$ cat src/rtl/wb_arb_pkg.sv
// Shared widths and stall-counter constants for the writeback arbiter.
// The stall counters are built only when WB_ARB_STATS_EN is defined.
package wb_arb_pkg;

    localparam int unsigned DEF_DW  = 32;
    localparam int unsigned DEF_AW  = 5;
    localparam int unsigned DEF_TW  = 4;
    localparam int unsigned STALL_W = 16;

    typedef logic [STALL_W-1:0] stall_cnt_t;

    localparam stall_cnt_t STALL_SAT = 16'hFFFF;

    function automatic stall_cnt_t sat_inc(input stall_cnt_t v);
        return (v == STALL_SAT) ? v : v + 1'b1;
    endfunction

endpackage

$ cat src/rtl/rr_pick2.sv
// Combinational two-winner round-robin picker.
// Grant B must not share grant A's destination address.
module rr_pick2
    import wb_arb_pkg::*;
#(
    parameter int unsigned NREQ = 4,
    parameter int unsigned AW   = DEF_AW,
    parameter int unsigned PW   = $clog2(NREQ)
) (
    input  logic [NREQ-1:0]    valid_i,
    input  logic [NREQ*AW-1:0] addr_i,
    input  logic [PW-1:0]      ptr_i,
    output logic [NREQ-1:0]    gnt_a_o,
    output logic [NREQ-1:0]    gnt_b_o,
    output logic               found_a_o,
    output logic               found_b_o,
    output logic [PW-1:0]      ptr_o
);

    logic [AW-1:0] addr_a;
    logic [PW-1:0] idx;
    logic [PW-1:0] last_idx;

    always_comb begin
        gnt_a_o   = '0;
        gnt_b_o   = '0;
        found_a_o = 1'b0;
        found_b_o = 1'b0;
        addr_a    = '0;
        idx       = '0;
        last_idx  = ptr_i;
        for (int unsigned k = 0; k < NREQ; k++) begin
            idx = PW'((32'(ptr_i) + k) % NREQ);
            if (valid_i[idx]) begin
                if (!found_a_o) begin
                    found_a_o    = 1'b1;
                    gnt_a_o[idx] = 1'b1;
                    addr_a       = addr_i[idx*AW +: AW];
                    last_idx     = idx;
                end else if (!found_b_o && (addr_i[idx*AW +: AW] != addr_a)) begin
                    // Same-address requesters are skipped, not blocking the scan.
                    found_b_o    = 1'b1;
                    gnt_b_o[idx] = 1'b1;
                    last_idx     = idx;
                end
            end
        end
        ptr_o = found_a_o ? PW'((32'(last_idx) + 1) % NREQ) : ptr_i;
    end

endmodule

$ cat src/rtl/wb_arbiter.sv
// Round-robin arbiter sharing two register-file writeback ports among NREQ producers.
// Optional per-requester stall counters are enabled by WB_ARB_STATS_EN.
module wb_arbiter
    import wb_arb_pkg::*;
#(
    parameter int unsigned NREQ = 4,
    parameter int unsigned DW   = DEF_DW,
    parameter int unsigned AW   = DEF_AW,
    parameter int unsigned TW   = DEF_TW
) (
    input  logic               CLK,
    input  logic               reset,
    input  logic               flush,
    input  logic [NREQ-1:0]    req_valid,
    output logic [NREQ-1:0]    req_ready,
    input  logic [NREQ*AW-1:0] req_addr,
    input  logic [NREQ*DW-1:0] req_data,
    input  logic [NREQ*TW-1:0] req_tag,
    output logic               WE1,
    output logic [AW-1:0]      WA1,
    output logic [DW-1:0]      WD1,
    output logic [TW-1:0]      WT1,
    output logic               WE2,
    output logic [AW-1:0]      WA2,
    output logic [DW-1:0]      WD2,
    output logic [TW-1:0]      WT2
`ifdef WB_ARB_STATS_EN
    ,
    output logic [NREQ*STALL_W-1:0] stall_cnt
`endif
);

    localparam int unsigned PW = $clog2(NREQ);

    logic [PW-1:0]   ptr_q;
    logic [PW-1:0]   ptr_d;
    logic [NREQ-1:0] gnt_a;
    logic [NREQ-1:0] gnt_b;
    logic            found_a;
    logic            found_b;
    logic [AW-1:0]   a_addr, b_addr;
    logic [DW-1:0]   a_data, b_data;
    logic [TW-1:0]   a_tag, b_tag;

    rr_pick2 #(
        .NREQ (NREQ),
        .AW   (AW),
        .PW   (PW)
    ) u_pick (
        .valid_i   (req_valid),
        .addr_i    (req_addr),
        .ptr_i     (ptr_q),
        .gnt_a_o   (gnt_a),
        .gnt_b_o   (gnt_b),
        .found_a_o (found_a),
        .found_b_o (found_b),
        .ptr_o     (ptr_d)
    );

    assign req_ready = (reset || flush) ? '0 : (gnt_a | gnt_b);

    // One-hot grants select the winning payloads by OR-reduction.
    always_comb begin
        a_addr = '0;
        a_data = '0;
        a_tag  = '0;
        b_addr = '0;
        b_data = '0;
        b_tag  = '0;
        for (int unsigned i = 0; i < NREQ; i++) begin
            if (gnt_a[i]) begin
                a_addr = a_addr | req_addr[i*AW +: AW];
                a_data = a_data | req_data[i*DW +: DW];
                a_tag  = a_tag  | req_tag[i*TW +: TW];
            end
            if (gnt_b[i]) begin
                b_addr = b_addr | req_addr[i*AW +: AW];
                b_data = b_data | req_data[i*DW +: DW];
                b_tag  = b_tag  | req_tag[i*TW +: TW];
            end
        end
    end

    always_ff @(posedge CLK) begin
        if (reset) begin
            ptr_q <= '0;
            WE1   <= 1'b0;
            WA1   <= '0;
            WD1   <= '0;
            WT1   <= '0;
            WE2   <= 1'b0;
            WA2   <= '0;
            WD2   <= '0;
            WT2   <= '0;
        end else if (flush) begin
            ptr_q <= '0;
            WE1   <= 1'b0;
            WE2   <= 1'b0;
        end else begin
            ptr_q <= ptr_d;
            WE1   <= found_a;
            WE2   <= found_b;
            if (found_a) begin
                WA1 <= a_addr;
                WD1 <= a_data;
                WT1 <= a_tag;
            end
            if (found_b) begin
                WA2 <= b_addr;
                WD2 <= b_data;
                WT2 <= b_tag;
            end
        end
    end

`ifdef WB_ARB_STATS_EN
    stall_cnt_t stall_q [NREQ];

    for (genvar g = 0; g < NREQ; g++) begin : g_stats
        always_ff @(posedge CLK) begin
            if (reset) begin
                stall_q[g] <= '0;
            end else if (req_valid[g] && !req_ready[g]) begin
                stall_q[g] <= sat_inc(stall_q[g]);
            end
        end
        assign stall_cnt[g*STALL_W +: STALL_W] = stall_q[g];
    end
`endif

endmodule

$ cat config.mk
export PLATFORM = ihp-sg13g2
export DESIGN_NAME = wb_arbiter
export DESIGN_NICKNAME = d
export VERILOG_FILES = /design/src/rtl/wb_arb_pkg.sv /design/src/rtl/rr_pick2.sv /design/src/rtl/wb_arbiter.sv
export SDC_FILE = /design/constraint.sdc
export NUM_CORES = 1
export LEC_CHECK = 0
export BUFFER_PORTS_ARGS = -buffer_cell sg13g2_buf_2
export CAP_MARGIN = 20
export CELL_PAD_IN_SITES_DETAIL_PLACEMENT = 0
export CELL_PAD_IN_SITES_GLOBAL_PLACEMENT = 1
export CORE_MARGIN = 20
export CORE_UTILIZATION = 40
export DETAILED_ROUTE_END_ITERATION = 8
export PLACE_DENSITY = 0.87
export SYNTH_ARGS = -nofsm -noshare
export SYNTH_HDL_FRONTEND = slang
export SYNTH_SLANG_ARGS = --single-unit
$ cat constraint.sdc
create_clock -name CLK -period 6.37 [get_ports CLK]
set_input_delay 0.3185 -clock CLK [delete_from_list [all_inputs] [get_ports CLK]]
set_output_delay 0.3185 -clock CLK [all_outputs]
set_load 0.05 [all_outputs]
Word level (Yosys, flattened, before mapping)
Index checks and enable logic that the tools add are counted.
Storage, ports and cells
  flip-flop bits (word level): 86
  input bits: 171
  output and inout port bits: 88
  word-level logic and storage cells: 153
Operators by class
  $add $sub $neg: 4
  multiply operators: 4
  $lt $le $gt $ge: 8
  eq/ne operators: 3
  shift operators: 4
  multiplexer cells: 84
  bitwise logic cells: 25
  reduce and logical (&&, ||, !) cells: 12
Operators by type and width (number)
  two-way mux 32 bit: 8
  OR 32 bit: 6
  two-way mux 4 bit: 25
  variable part select 20 x 6 -> 5 bit: 4
  two-way mux 5 bit: 13
  OR 4 bit: 12
  OR 5 bit: 6
  two-way mux 1 bit: 21
  multiplier 2 x 3 -> 5 bit (second input constant): 4
  two-way mux 2 bit: 9
  inequality test 5 bit: 3
  less-than comparator 2 x 3 -> 1 bit (second input constant): 4
  binary-select mux 1 bit (select 2 bit): 4
  demux 1 bit (select 2 bit): 4
  greater-or-equal comparator 2 x 1 -> 1 bit (second input constant): 4
  logical AND 1 bit: 6
  adder 2 x 1 -> 2 bit (second input constant): 2
  adder 2 bit (second input constant): 2
  AND reduction 2 bit: 2
  zero test 1 bit: 2
  OR reduction 2 bit: 1
  logical OR 1 bit: 1
  NOT 1 bit: 1

Logic depth before layout (Yosys ltp)
Gate-level depths: netlist (run 1).
  word-level depth: 24
  gate-level depth with buffers: 17

Cells and area by module
A second synthesis (run 1) with hierarchy kept.
Second synthesis, totals
  cells, all modules: 844
  area, all modules: 12804.9 sq um
By module, submodules not included
  wb_arbiter: times used 1, cells an instance 580, area each 9651.9 sq um
  rr_pick2: times used 1, cells an instance 264, area each 3153.0 sq um

Worst setup path before layout (run 1)
Ideal clock, no wire load.
  kind: in2out
  from: in req_valid[1]
  to: out req_ready[2]
  data arrival time: 2.112 ns
  required time: 6.051 ns
  slack: 3.939 ns
  stages: 14
  path buffers: 5
  cell sequence: buf_4 mux4_1 buf_4 nor2b_2 nand4_1 nand4_1 and4_1 buf_1 o21ai_1 o21ai_1 buf_8 buf_4 nor2_1 nor2_1
On the way
  word-level cells in the longest chain between the ends: 19
  elaborated cells between the ends (all ways): 52
RTL lines
  start, declared: line wb_arbiter.sv:14  | input logic [NREQ-1:0] req_valid,
  binary-select mux 1 bit (select 2 bit): line rr_pick2.sv:34  | if (valid_i[idx]) begin
  two-way mux 1 bit (implied by the code): line rr_pick2.sv:34
  two-way mux 5 bit: line rr_pick2.sv:34
  inequality test 5 bit: line rr_pick2.sv:40  | end else if (!found_b_o && (addr_i[idx*AW +: AW] != addr_a)) begin
  two-way mux 1 bit: line rr_pick2.sv:40
  two-way mux 1 bit: line rr_pick2.sv:35  | if (!found_a_o) begin
  two-way mux 1 bit: line rr_pick2.sv:34
  zero test 1 bit: line rr_pick2.sv:40
  [... 3 more ...]
  two-way mux 1 bit: line rr_pick2.sv:34
  zero test 1 bit: line rr_pick2.sv:40
  logical AND 1 bit: line rr_pick2.sv:40
  two-way mux 4 bit: line rr_pick2.sv:40
  two-way mux 4 bit: line rr_pick2.sv:35
  two-way mux 4 bit: line rr_pick2.sv:34
  OR 4 bit *: line wb_arbiter.sv:60  | assign req_ready = (reset || flush) ? '0 : (gnt_a | gnt_b);
  two-way mux 4 bit *: line wb_arbiter.sv:60
  end, declared: line wb_arbiter.sv:15  | output logic [NREQ-1:0] req_ready,
Mark *: on every way between the ends. The rest lies on a longest branch, timed or not. The select of a mux whose other input is x is not followed.

Worst setup path after layout (run 1)
  from: reg ptr_q[1]
  to: reg WD2[19]
On the way
  word-level cells in the longest chain between the ends: 24
  elaborated cells between the ends (all ways): 77
RTL lines
  start, declared: line wb_arbiter.sv:35  | logic [PW-1:0] ptr_q;
  start signal, assigned: line wb_arbiter.sv:100  | ptr_q <= ptr_d;
  adder 2 x 1 -> 2 bit, or another cell as far along: line rr_pick2.sv:33  | idx = PW'((32'(ptr_i) + k) % NREQ);
  multiplier 2 x 3 -> 5 bit, or another cell as far along: line rr_pick2.sv:38, rr_pick2.sv:40
  variable part select 20 x 6 -> 5 bit or two-way mux 5 bit (tied branches): line rr_pick2.sv:38, rr_pick2.sv:40, rr_pick2.sv:34
  inequality test 5 bit: line rr_pick2.sv:40
  two-way mux 1 bit: line rr_pick2.sv:40
  two-way mux 1 bit: line rr_pick2.sv:35
  two-way mux 1 bit: line rr_pick2.sv:34
  zero test 1 bit: line rr_pick2.sv:40
  [... 8 more ...]
  two-way mux 4 bit: line rr_pick2.sv:34
  two-way mux 32 bit: line wb_arbiter.sv:76  | if (gnt_b[i]) begin
  OR 32 bit: line wb_arbiter.sv:78  | b_data = b_data | req_data[i*DW +: DW];
  two-way mux 32 bit: line wb_arbiter.sv:76
  OR 32 bit: line wb_arbiter.sv:78
  two-way mux 32 bit: line wb_arbiter.sv:76
  OR 32 bit: line wb_arbiter.sv:78
  two-way mux 32 bit: line wb_arbiter.sv:76
  end signal, assigned: line wb_arbiter.sv:110  | WD2 <= b_data;
  end, declared: line wb_arbiter.sv:25  | output logic [DW-1:0] WD2,
Parallel ways exist; a longest one is shown, timed or not. The select of a mux whose other input is x is not followed.
A chain may end at the register's enable or synchronous reset.

==> results of run 1 <==
-- report_power, final --
part           total [mW]  switching (mW)  internal [mW]
sequential          0.945          0.0430          0.902
combinational        1.33           0.865          0.465
clock               0.562           0.181          0.381
total                2.84            1.09           1.75
-- cell families (layout without fill, tap and decap cells) --
group                  count (synthesis)  count (layout)  share of synthesized area (%)
buffers and inverters                162             444                           11.4
multiplexers                          36              36                           8.74
other                                  1              86                         0.0591
AO/OA/AOI/OAI                        266             266                           26.7
flip-flops                            86              86                           34.3
AND/OR/NAND/NOR                      226             226                           15.3
XOR/XNOR                              29              29                           3.43
-- worst reg2reg max path, stage delays in order (launching register included) --
cell,delay [ns]
dfrbpq_1,0.18
buf_1,0.15
buf_1,0.20
buf_1,0.21
buf_1,0.24
buf_1,0.23
mux4_1,0.36
nor2_1,0.09
nand4_1,0.13
nand4_1,0.10
nand4_1,0.21
a22oi_1,0.16
o21ai_1,0.15
o21ai_1,0.15
buf_1,0.21
buf_1,0.26
buf_1,0.23
buf_1,0.22
a221oi_1,0.15
a221oi_1,0.17
-- area by class of cell --
class | instances | share of cell area (%)
repair buffers | 367 | 19.9
tie cells | 86 | 3.97
clock inverters | 10 | 0.347
clock buffers | 17 | 4.77
inverters | 50 | 1.73
flip-flops and latches | 86 | 26.8
multi-input cells | 557 | 42.4
-- metal layers --
metal | track usage, % | share of wire [%] | vias up
Metal4 | 0.366 | 5.9 | 4
Metal1 | - | - | 3796
Metal2 | 25.8 | 46 | 3692
Metal3 | 19.2 | 48 | 351
Metal5 | 0 | 0.040 | -
-- registers in the layout, indices dropped and copies added, names as in the netlist --
signal and count:
WD1 32, WD2 32, WA1 5, WA2 5, WT1 4, WT2 4
ptr_q 2, WE1 1, WE2 1
-- synthesized netlist by cell type (2+ instances only) --
master | count | area (µm²)
nor2b_1 | 5 | 45.4
buf_8 | 12 | 283
a21o_1 | 5 | 63.5
nor2_1 | 69 | 501
mux4_1 | 21 | 800
mux2_1 | 15 | 272
or2_1 | 4 | 36.3
and2_1 | 11 | 99.8
buf_2 | 18 | 163
inv_1 | 50 | 272
nand3_1 | 5 | 45.4
and4_1 | 4 | 58.1
a221oi_1 | 128 | 1860
xnor2_1 | 17 | 247
nand4_1 | 10 | 109
buf_1 | 71 | 515
a21oi_1 | 15 | 136
nand2b_1 | 2 | 18.1
buf_4 | 11 | 160
nor3_1 | 47 | 426
nand2_1 | 61 | 443
a22oi_1 | 86 | 933
o21ai_1 | 32 | 290
nand3b_1 | 3 | 38.1
xor2_1 | 12 | 174
dfrbpq_1 | 86 | 4210
-- through the flow --
| stage | hold slack (ns) | total power, mW | utilization (%) | setup slack (ns) |
|---|---|---|---|---|
| after floorplan | 0.431 | 1.95 | - | 3.94 |
| after global placement | 0.293 | 2.25 | 50.1 | 2.73 |
| after detailed placement | 0.297 | 2.26 | 50.1 | 2.51 |
| after CTS | 0.166 | 2.83 | 52.8 | 2.51 |
| after global routing | 0.166 | 2.97 | 52.8 | 2.22 |
| final | 0.186 | 2.84 | 52.8 | 2.42 |
-- worst paths after layout --
check / slack (ns) / end / cells after the start
max: 2.42 / WD2[19] / 19
min: 0.19 / WT1[3] / 2
max reg2reg: 2.42 / WD2[19] / 19
min reg2reg: 0.30 / WD2[11] / 2
==> insert_results.sql, run 1 <==
INSERT INTO impl_metrics (metric_group, metric, value, unit) VALUES
('global_routing', 'grt_pass1_wl', '57900', 'µm'),
('die', 'initial_core_util', '41.3', '%'),
('detailed_routing', 'post_route_metal2_wirelength', '18400', 'µm'),
('final_layout', 'area_of_combinational_cells_with_multiple_inputs', '0.00666', 'mm²'),
('synthesis', 'cell_count_after_synthesis', '806', ''),
('detailed_routing', 'drtPass1Iterations', '5', ''),
('timing', 'setup_violation_total_in_the_final_timing_report', '0', ''),
('place', 'placement.io_buffers', '258', ''),
('timing', 'fanout_violations', '1', ''),
('setup_path', 'worst_path_largest_cell_delay', '0.36', 'ns'),
('timing', 'final_min_period_over_clock_period', '62.0', '%'),
('setup_path', 'critPathTopFamily', 'buffers and inverters', ''),
('clocking', 'clk_transition_reported_paths', '0.03', 'ns'),
('die', 'die_h', '215', 'µm'),
('timing', 'timing.setup.tns', '0', 'ns'),
('power', 'power.ir.vdd_worst', '2.40', 'mV'),
('detailed_routing', 'dr_total_vias', '7843', ''),
('detailed_routing', 'drcViolationCount', '0', ''),
('final_layout', 'final_cell_mix', '258 x buf_2, 128 x a221oi_1, 109 x buf_1', ''),
('timing', 'finalCriticalPeriod', '3.95', 'ns'),
('die', 'die_x', '215', 'µm'),
('setup_path', 'regToRegStartpoint', 'ptr_q[1]', ''),
('status', 'violations', 'max-fanout violations', ''),
('worst_hold_path', 'hp-start', 'reset', ''),
('die', 'die_area', '0.0463', 'mm²'),
('detailed_routing', 'drtAntennaViolNets', '0', ''),
('status', 'run_status', 'finished with violations', ''),
('synthesis', 'synthFlopType', 'dfrbpq_1', ''),
('place', 'hpwlAfterDp', '32700', 'µm'),
('final_layout', 'synthToLayoutAreaGrowth', '28.0', '%'),
('clocking', 'clock_latency_at_the_later_pin_of_the_worst_skew_pair', '0.30', 'ns'),
('place', 'place.gp.congestion', '0.628', ''),
('final_layout', 'final_layout_size_suffix_gt1_share', '23.6', '%'),
('synthesis', 'synthesis.area', '0.0123', 'mm²'),
('setup_path', 'cp_max_fo', '8', ''),
('place', 'dp.cells', '1146', ''),
('final_layout', 'number_of_antenna_repair_diodes', '0', ''),
('detailed_routing', 'metal3_wirelength', '19000', 'µm'),
('timing', 'unrepaired_setup_endpoints_after_global_routing', 'no', ''),
('setup_path', 'timing.critical_path.cells', 'buf_1 -> buf_1 -> buf_1 -> buf_1 -> buf_1 -> mux4_1 -> nor2_1 -> nand4_1 -> nand4_1 -> nand4_1 -> a22oi_1 -> o21ai_1 -> o21ai_1 -> buf_1 -> buf_1 -> buf_1 -> buf_1 -> a221oi_1 -> a221oi_1', ''),
('clocking', 'post_cts_hold_buffers', '0', ''),
('power', 'power.density_cell_area', '181', 'mW/mm²'),
('final_layout', 'final-seq-area', '0.00421', 'mm²'),
('synthesis', 'yosysSeqAreaShare', '34.3', '%'),
('final_layout', 'post_layout_nonfiller_instances', '1173', ''),
('clocking', 'tritoncts.num_buffers', '17', ''),
('die', 'coreArea', '0.0297', 'mm²'),
('timing', 'max_freq', '0.253', 'GHz'),
('die', 'n_tap_cell', '0', ''),
('setup_path', 'timing.critical_path.arrival', '4.09', 'ns'),
('global_routing', 'number_of_antenna_violations_at_the_first_check_in_global_routing', '0', ''),
('detailed_routing', 'viasPerCell', '6.69', ''),
('die', 'pin_count', '259', ''),
('timing', 'timing_hold_violations_final', '0', ''),
('place', 'area_after_dpl', '0.0149', 'mm²'),
('final_layout', 'stdcell_area', '0.0157', 'mm²'),
('setup_path', 'crit_start', 'ptr_q[1]', ''),
('setup_path', 'worstPathBufferInverterCount', '9', ''),
('timing', 'final.setup_skew', '0.00251', 'ns'),
('setup_path', 'timing.critical_path.mode_cell', 'buf_1', ''),
('synthesis', 'yosysWarnings', '1', ''),
('global_routing', 'grt_start_max_net_pins', '17', ''),
('synthesis', 'yosys.cell_types.count', '32', ''),
('setup_path', 'timing_worst_setup_path_type', 'reg2reg', ''),
('run', 'maxCapViolations', '0', ''),
('final_layout', 'final_common_cell', 'buf_2', ''),
('clocking', 'ctsRootBufferMaster', 'buf_8', ''),
('timing', 'max_slew_headroom_at_the_worst_pin', '82.2', '%'),
('setup_path', 'wp_data_required', '6.52', 'ns'),
('clocking', 'postCtsSetupRepairBufs', '0', ''),
('setup_path', 'setup.worst_path.start_class', 'flip-flop', '');
Note: power is estimated with default switching activity, not from simulation.
==> run 2: changes to the inputs <==
--- a/config.mk
+++ b/config.mk
@@ -10,9 +10,9 @@
 export CELL_PAD_IN_SITES_DETAIL_PLACEMENT = 0
 export CELL_PAD_IN_SITES_GLOBAL_PLACEMENT = 1
 export CORE_MARGIN = 20
-export CORE_UTILIZATION = 40
+export CORE_UTILIZATION = 37
 export DETAILED_ROUTE_END_ITERATION = 8
-export PLACE_DENSITY = 0.87
+export PLACE_DENSITY = 0.85
 export SYNTH_ARGS = -nofsm -noshare
 export SYNTH_HDL_FRONTEND = slang
 export SYNTH_SLANG_ARGS = --single-unit
==> constraint.sdc (replaced) <==
create_clock -name CLK -period 3.5 [get_ports CLK]
set_input_delay 0.175 -clock CLK [delete_from_list [all_inputs] [get_ports CLK]]
set_output_delay 0.175 -clock CLK [all_outputs]
set_load 0.05 [all_outputs]
==> insert_results.sql, run 2 (synthesized netlist as in run 1, its figures left out) <==
INSERT INTO impl_metrics (metric_group, metric, value, unit) VALUES
('clocking', 'clock_tree.buffer_depth', '2', ''),
('global_routing', 'track_usage', '10.7', '%'),
('clocking', 'ctsRootBufferMaster', 'buf_8', ''),
('die', 'coreArea', '0.0323', 'mm²'),
('worst_hold_path', 'min_delay_path_depth', '2', ''),
('global_routing', 'grt_start_max_net_pins', '17', ''),
('final_layout', 'final_common_cell', 'buf_2', ''),
('power', 'power.density_cell_area', '329', 'mW/mm²'),
('setup_path', 'cp_max_fo', '8', ''),
('worst_hold_path', 'hold_wc_path_type', 'in2reg', ''),
('die', 'die_area', '0.0493', 'mm²'),
('die', 'pin_count', '259', ''),
('power', 'report.power.total', '5.19', 'mW'),
('die', 'core.rowCount', '47', ''),
('detailed_routing', 'drt_iter0_drc', '555', ''),
('detailed_routing', 'detail_route.wirelength', '40900', 'µm'),
('clocking', 'htree_num_levels', '4', ''),
('die', 'n_tap_cell', '0', ''),
('status', 'run_status', 'finished with violations', ''),
('setup_path', 'worstSetupEndpoint', 'req_ready[1]', ''),
('clocking', 'tritoncts.num_buffers', '17', ''),
('status', 'violations', 'max-fanout violations', ''),
('setup_path', 'flop2flop_setup_slack', '0.37', 'ns'),
('timing', 'timing.setup.tns', '0', 'ns'),
('final_layout', 'final_cell_mix', '263 x buf_2, 128 x a221oi_1, 111 x buf_1', ''),
('global_routing', 'grt_remaining_overflow', '0', ''),
('timing', 'final_min_period_over_clock_period', '92.3', '%'),
('clocking', 'cts-resized-gates', '0', ''),
('place', 'placement.io_buffers', '258', ''),
('timing', 'fanout_violations', '1', ''),
('final_layout', 'layout_top_registers', 'WD1: 32 flops, WD2: 32 flops', ''),
('setup_path', 'timing.critical_path.arrival', '3.05', 'ns'),
('detailed_routing', 'dr_total_vias', '7840', ''),
('setup_path', 'regToRegEndpoint', 'WD2[8]', ''),
('setup_path', 'timing.reg2reg.worst_path_depth', '14', ''),
('power', 'p_leak', '1110', 'nW'),
('setup_path', 'timing_worst_setup_path_type', 'reg2out', ''),
('global_routing', 'grt_pass1_wl', '59100', 'µm'),
('global_routing', 'grt_pass1_vias', '8085', ''),
('die', 'die_x', '222', 'µm'),
('die', 'die_h', '222', 'µm'),
('detailed_routing', 'drcViolationCount', '0', ''),
('clocking', 'clock_latency_at_the_later_pin_of_the_worst_skew_pair', '0.30', 'ns'),
('clocking', 'clock_net_sink_count', '86', ''),
('setup_path', 'wp_data_required', '3.32', 'ns'),
('run', 'maxCapViolations', '0', ''),
('power', 'power.ir.vdd_worst', '9.86', 'mV'),
('place', 'place.gp.congestion', '0.625', ''),
('clocking', 'post_cts_hold_buffers', '0', ''),
('clocking', 'clk_transition_reported_paths', '0.03', 'ns'),
('timing', 'timing_hold_violations_final', '0', ''),
('timing', 'final.setup_skew', '0.00323', 'ns'),
('global_routing', 'number_of_antenna_violations_at_the_first_check_in_global_routing', '0', ''),
('clocking', 'postCtsSetupRepairBufs', '0', ''),
('timing', 'unrepaired_setup_endpoints_after_global_routing', 'no', ''),
('detailed_routing', 'drtAntennaViolNets', '0', ''),
('timing', 'max_slew_headroom_at_the_worst_pin', '77.6', '%'),
('final_layout', 'final_layout_size_suffix_gt1_share', '24.0', '%'),
('setup_path', 'regToRegStartpoint', 'ptr_q[0]', ''),
('detailed_routing', 'wl_per_cell', '34.6', 'µm'),
('die', 'initial_core_util', '38.0', '%'),
('final_layout', 'utilization', '48.8', '%'),
('place', 'hpwlAfterDp', '34000', 'µm'),
('setup_path', 'crit_start', 'ptr_q[0]', ''),
('detailed_routing', 'viasPerCell', '6.64', ''),
('clocking', 'cts_tree', 'done', ''),
('timing', 'setup_violation_total_in_the_final_timing_report', '0', ''),
('setup_path', 'critPathCaptureType', 'primary output', ''),
('timing', 'slew_viols_final', '0', ''),
('detailed_routing', 'drtPass1Iterations', '4', ''),
('final_layout', 'number_of_antenna_repair_diodes', '0', ''),
('timing', 'tightestPinTransition', '0.562', 'ns'),
('timing', 'finalCriticalPeriod', '3.23', 'ns'),
('setup_path', 'setup.worst_path.start_class', 'flip-flop', ''),
('timing', 'max_freq', '0.310', 'GHz'),
('final_layout', 'synthToLayoutAreaGrowth', '28.6', '%'),
('final_layout', 'finish.net_count', '1344', '');
## run 2: changes by cell type in the layout (fill, tap and decap cells not counted)
cell	delta
buf_1	+2
buf_2	+5
buf_4	+1
## run 2: worst min path at each step
stage                 startpoint  endpoint  slack, ns
floorplan           req_data[96]    WD2[0]       0.33
finish                     reset    WD1[9]       0.05
global placement         WD2[17]   WD2[17]       0.29
global route               reset    WD1[9]       0.03
CTS                        reset    WD1[9]       0.03
detailed placement       WD2[28]   WD2[28]       0.30
## run 2: through the flow
step / hold slack [ns] / area (µm²) / setup slack, ns / instances
after detailed placement: 0.298 / 15000 / 0.520 / 1154
after floorplan: 0.327 / 12900 / 1.26 / 891
final: 0.0515 / 15800 / 0.271 / 1181
after global routing: 0.0274 / 15800 / 0.0963 / 1181
after global placement: 0.294 / 15000 / 0.600 / 1154
after CTS: 0.0336 / 15800 / 0.327 / 1181
## run 2: cell type report
| class | count | area, µm² |
|---|---|---|
| fillers | 1982 | 16500 |
| multi-input cells | 557 | 6660 |
| flip-flops and latches | 86 | 4210 |
| repair buffers | 375 | 3210 |
| clock buffers | 17 | 749 |
| tie cells | 86 | 624 |
| inverters | 50 | 272 |
| clock inverters | 10 | 54.4 |
## run 2: critical path: stages (launching register included)
cell,delay (ns)
dfrbpq_1,0.25
buf_2,0.16
buf_1,0.23
buf_1,0.23
mux2_1,0.20
a221oi_1,0.17
xor2_1,0.19
nand4_1,0.33
o21ai_1,0.30
o21ai_1,0.15
buf_1,0.16
a21oi_1,0.11
nor2_1,0.10
buf_2,0.16
## run 2: routing by layer
layer / vias to the layer above / global-route usage [%] / wire length [µm]
Metal1: 3805 / - / -
Metal2: 3666 / 25.3 / 19200
Metal4: 6 / 0.773 / 2940
Metal5: - / 0 / 26
Metal3: 363 / 17.7 / 18700
## run 2: power by group
part           internal, mW  total, mW  switching [mW]
sequential             1.64       1.73          0.0863
clock                 0.693       1.03           0.336
combinational         0.863       2.43            1.57
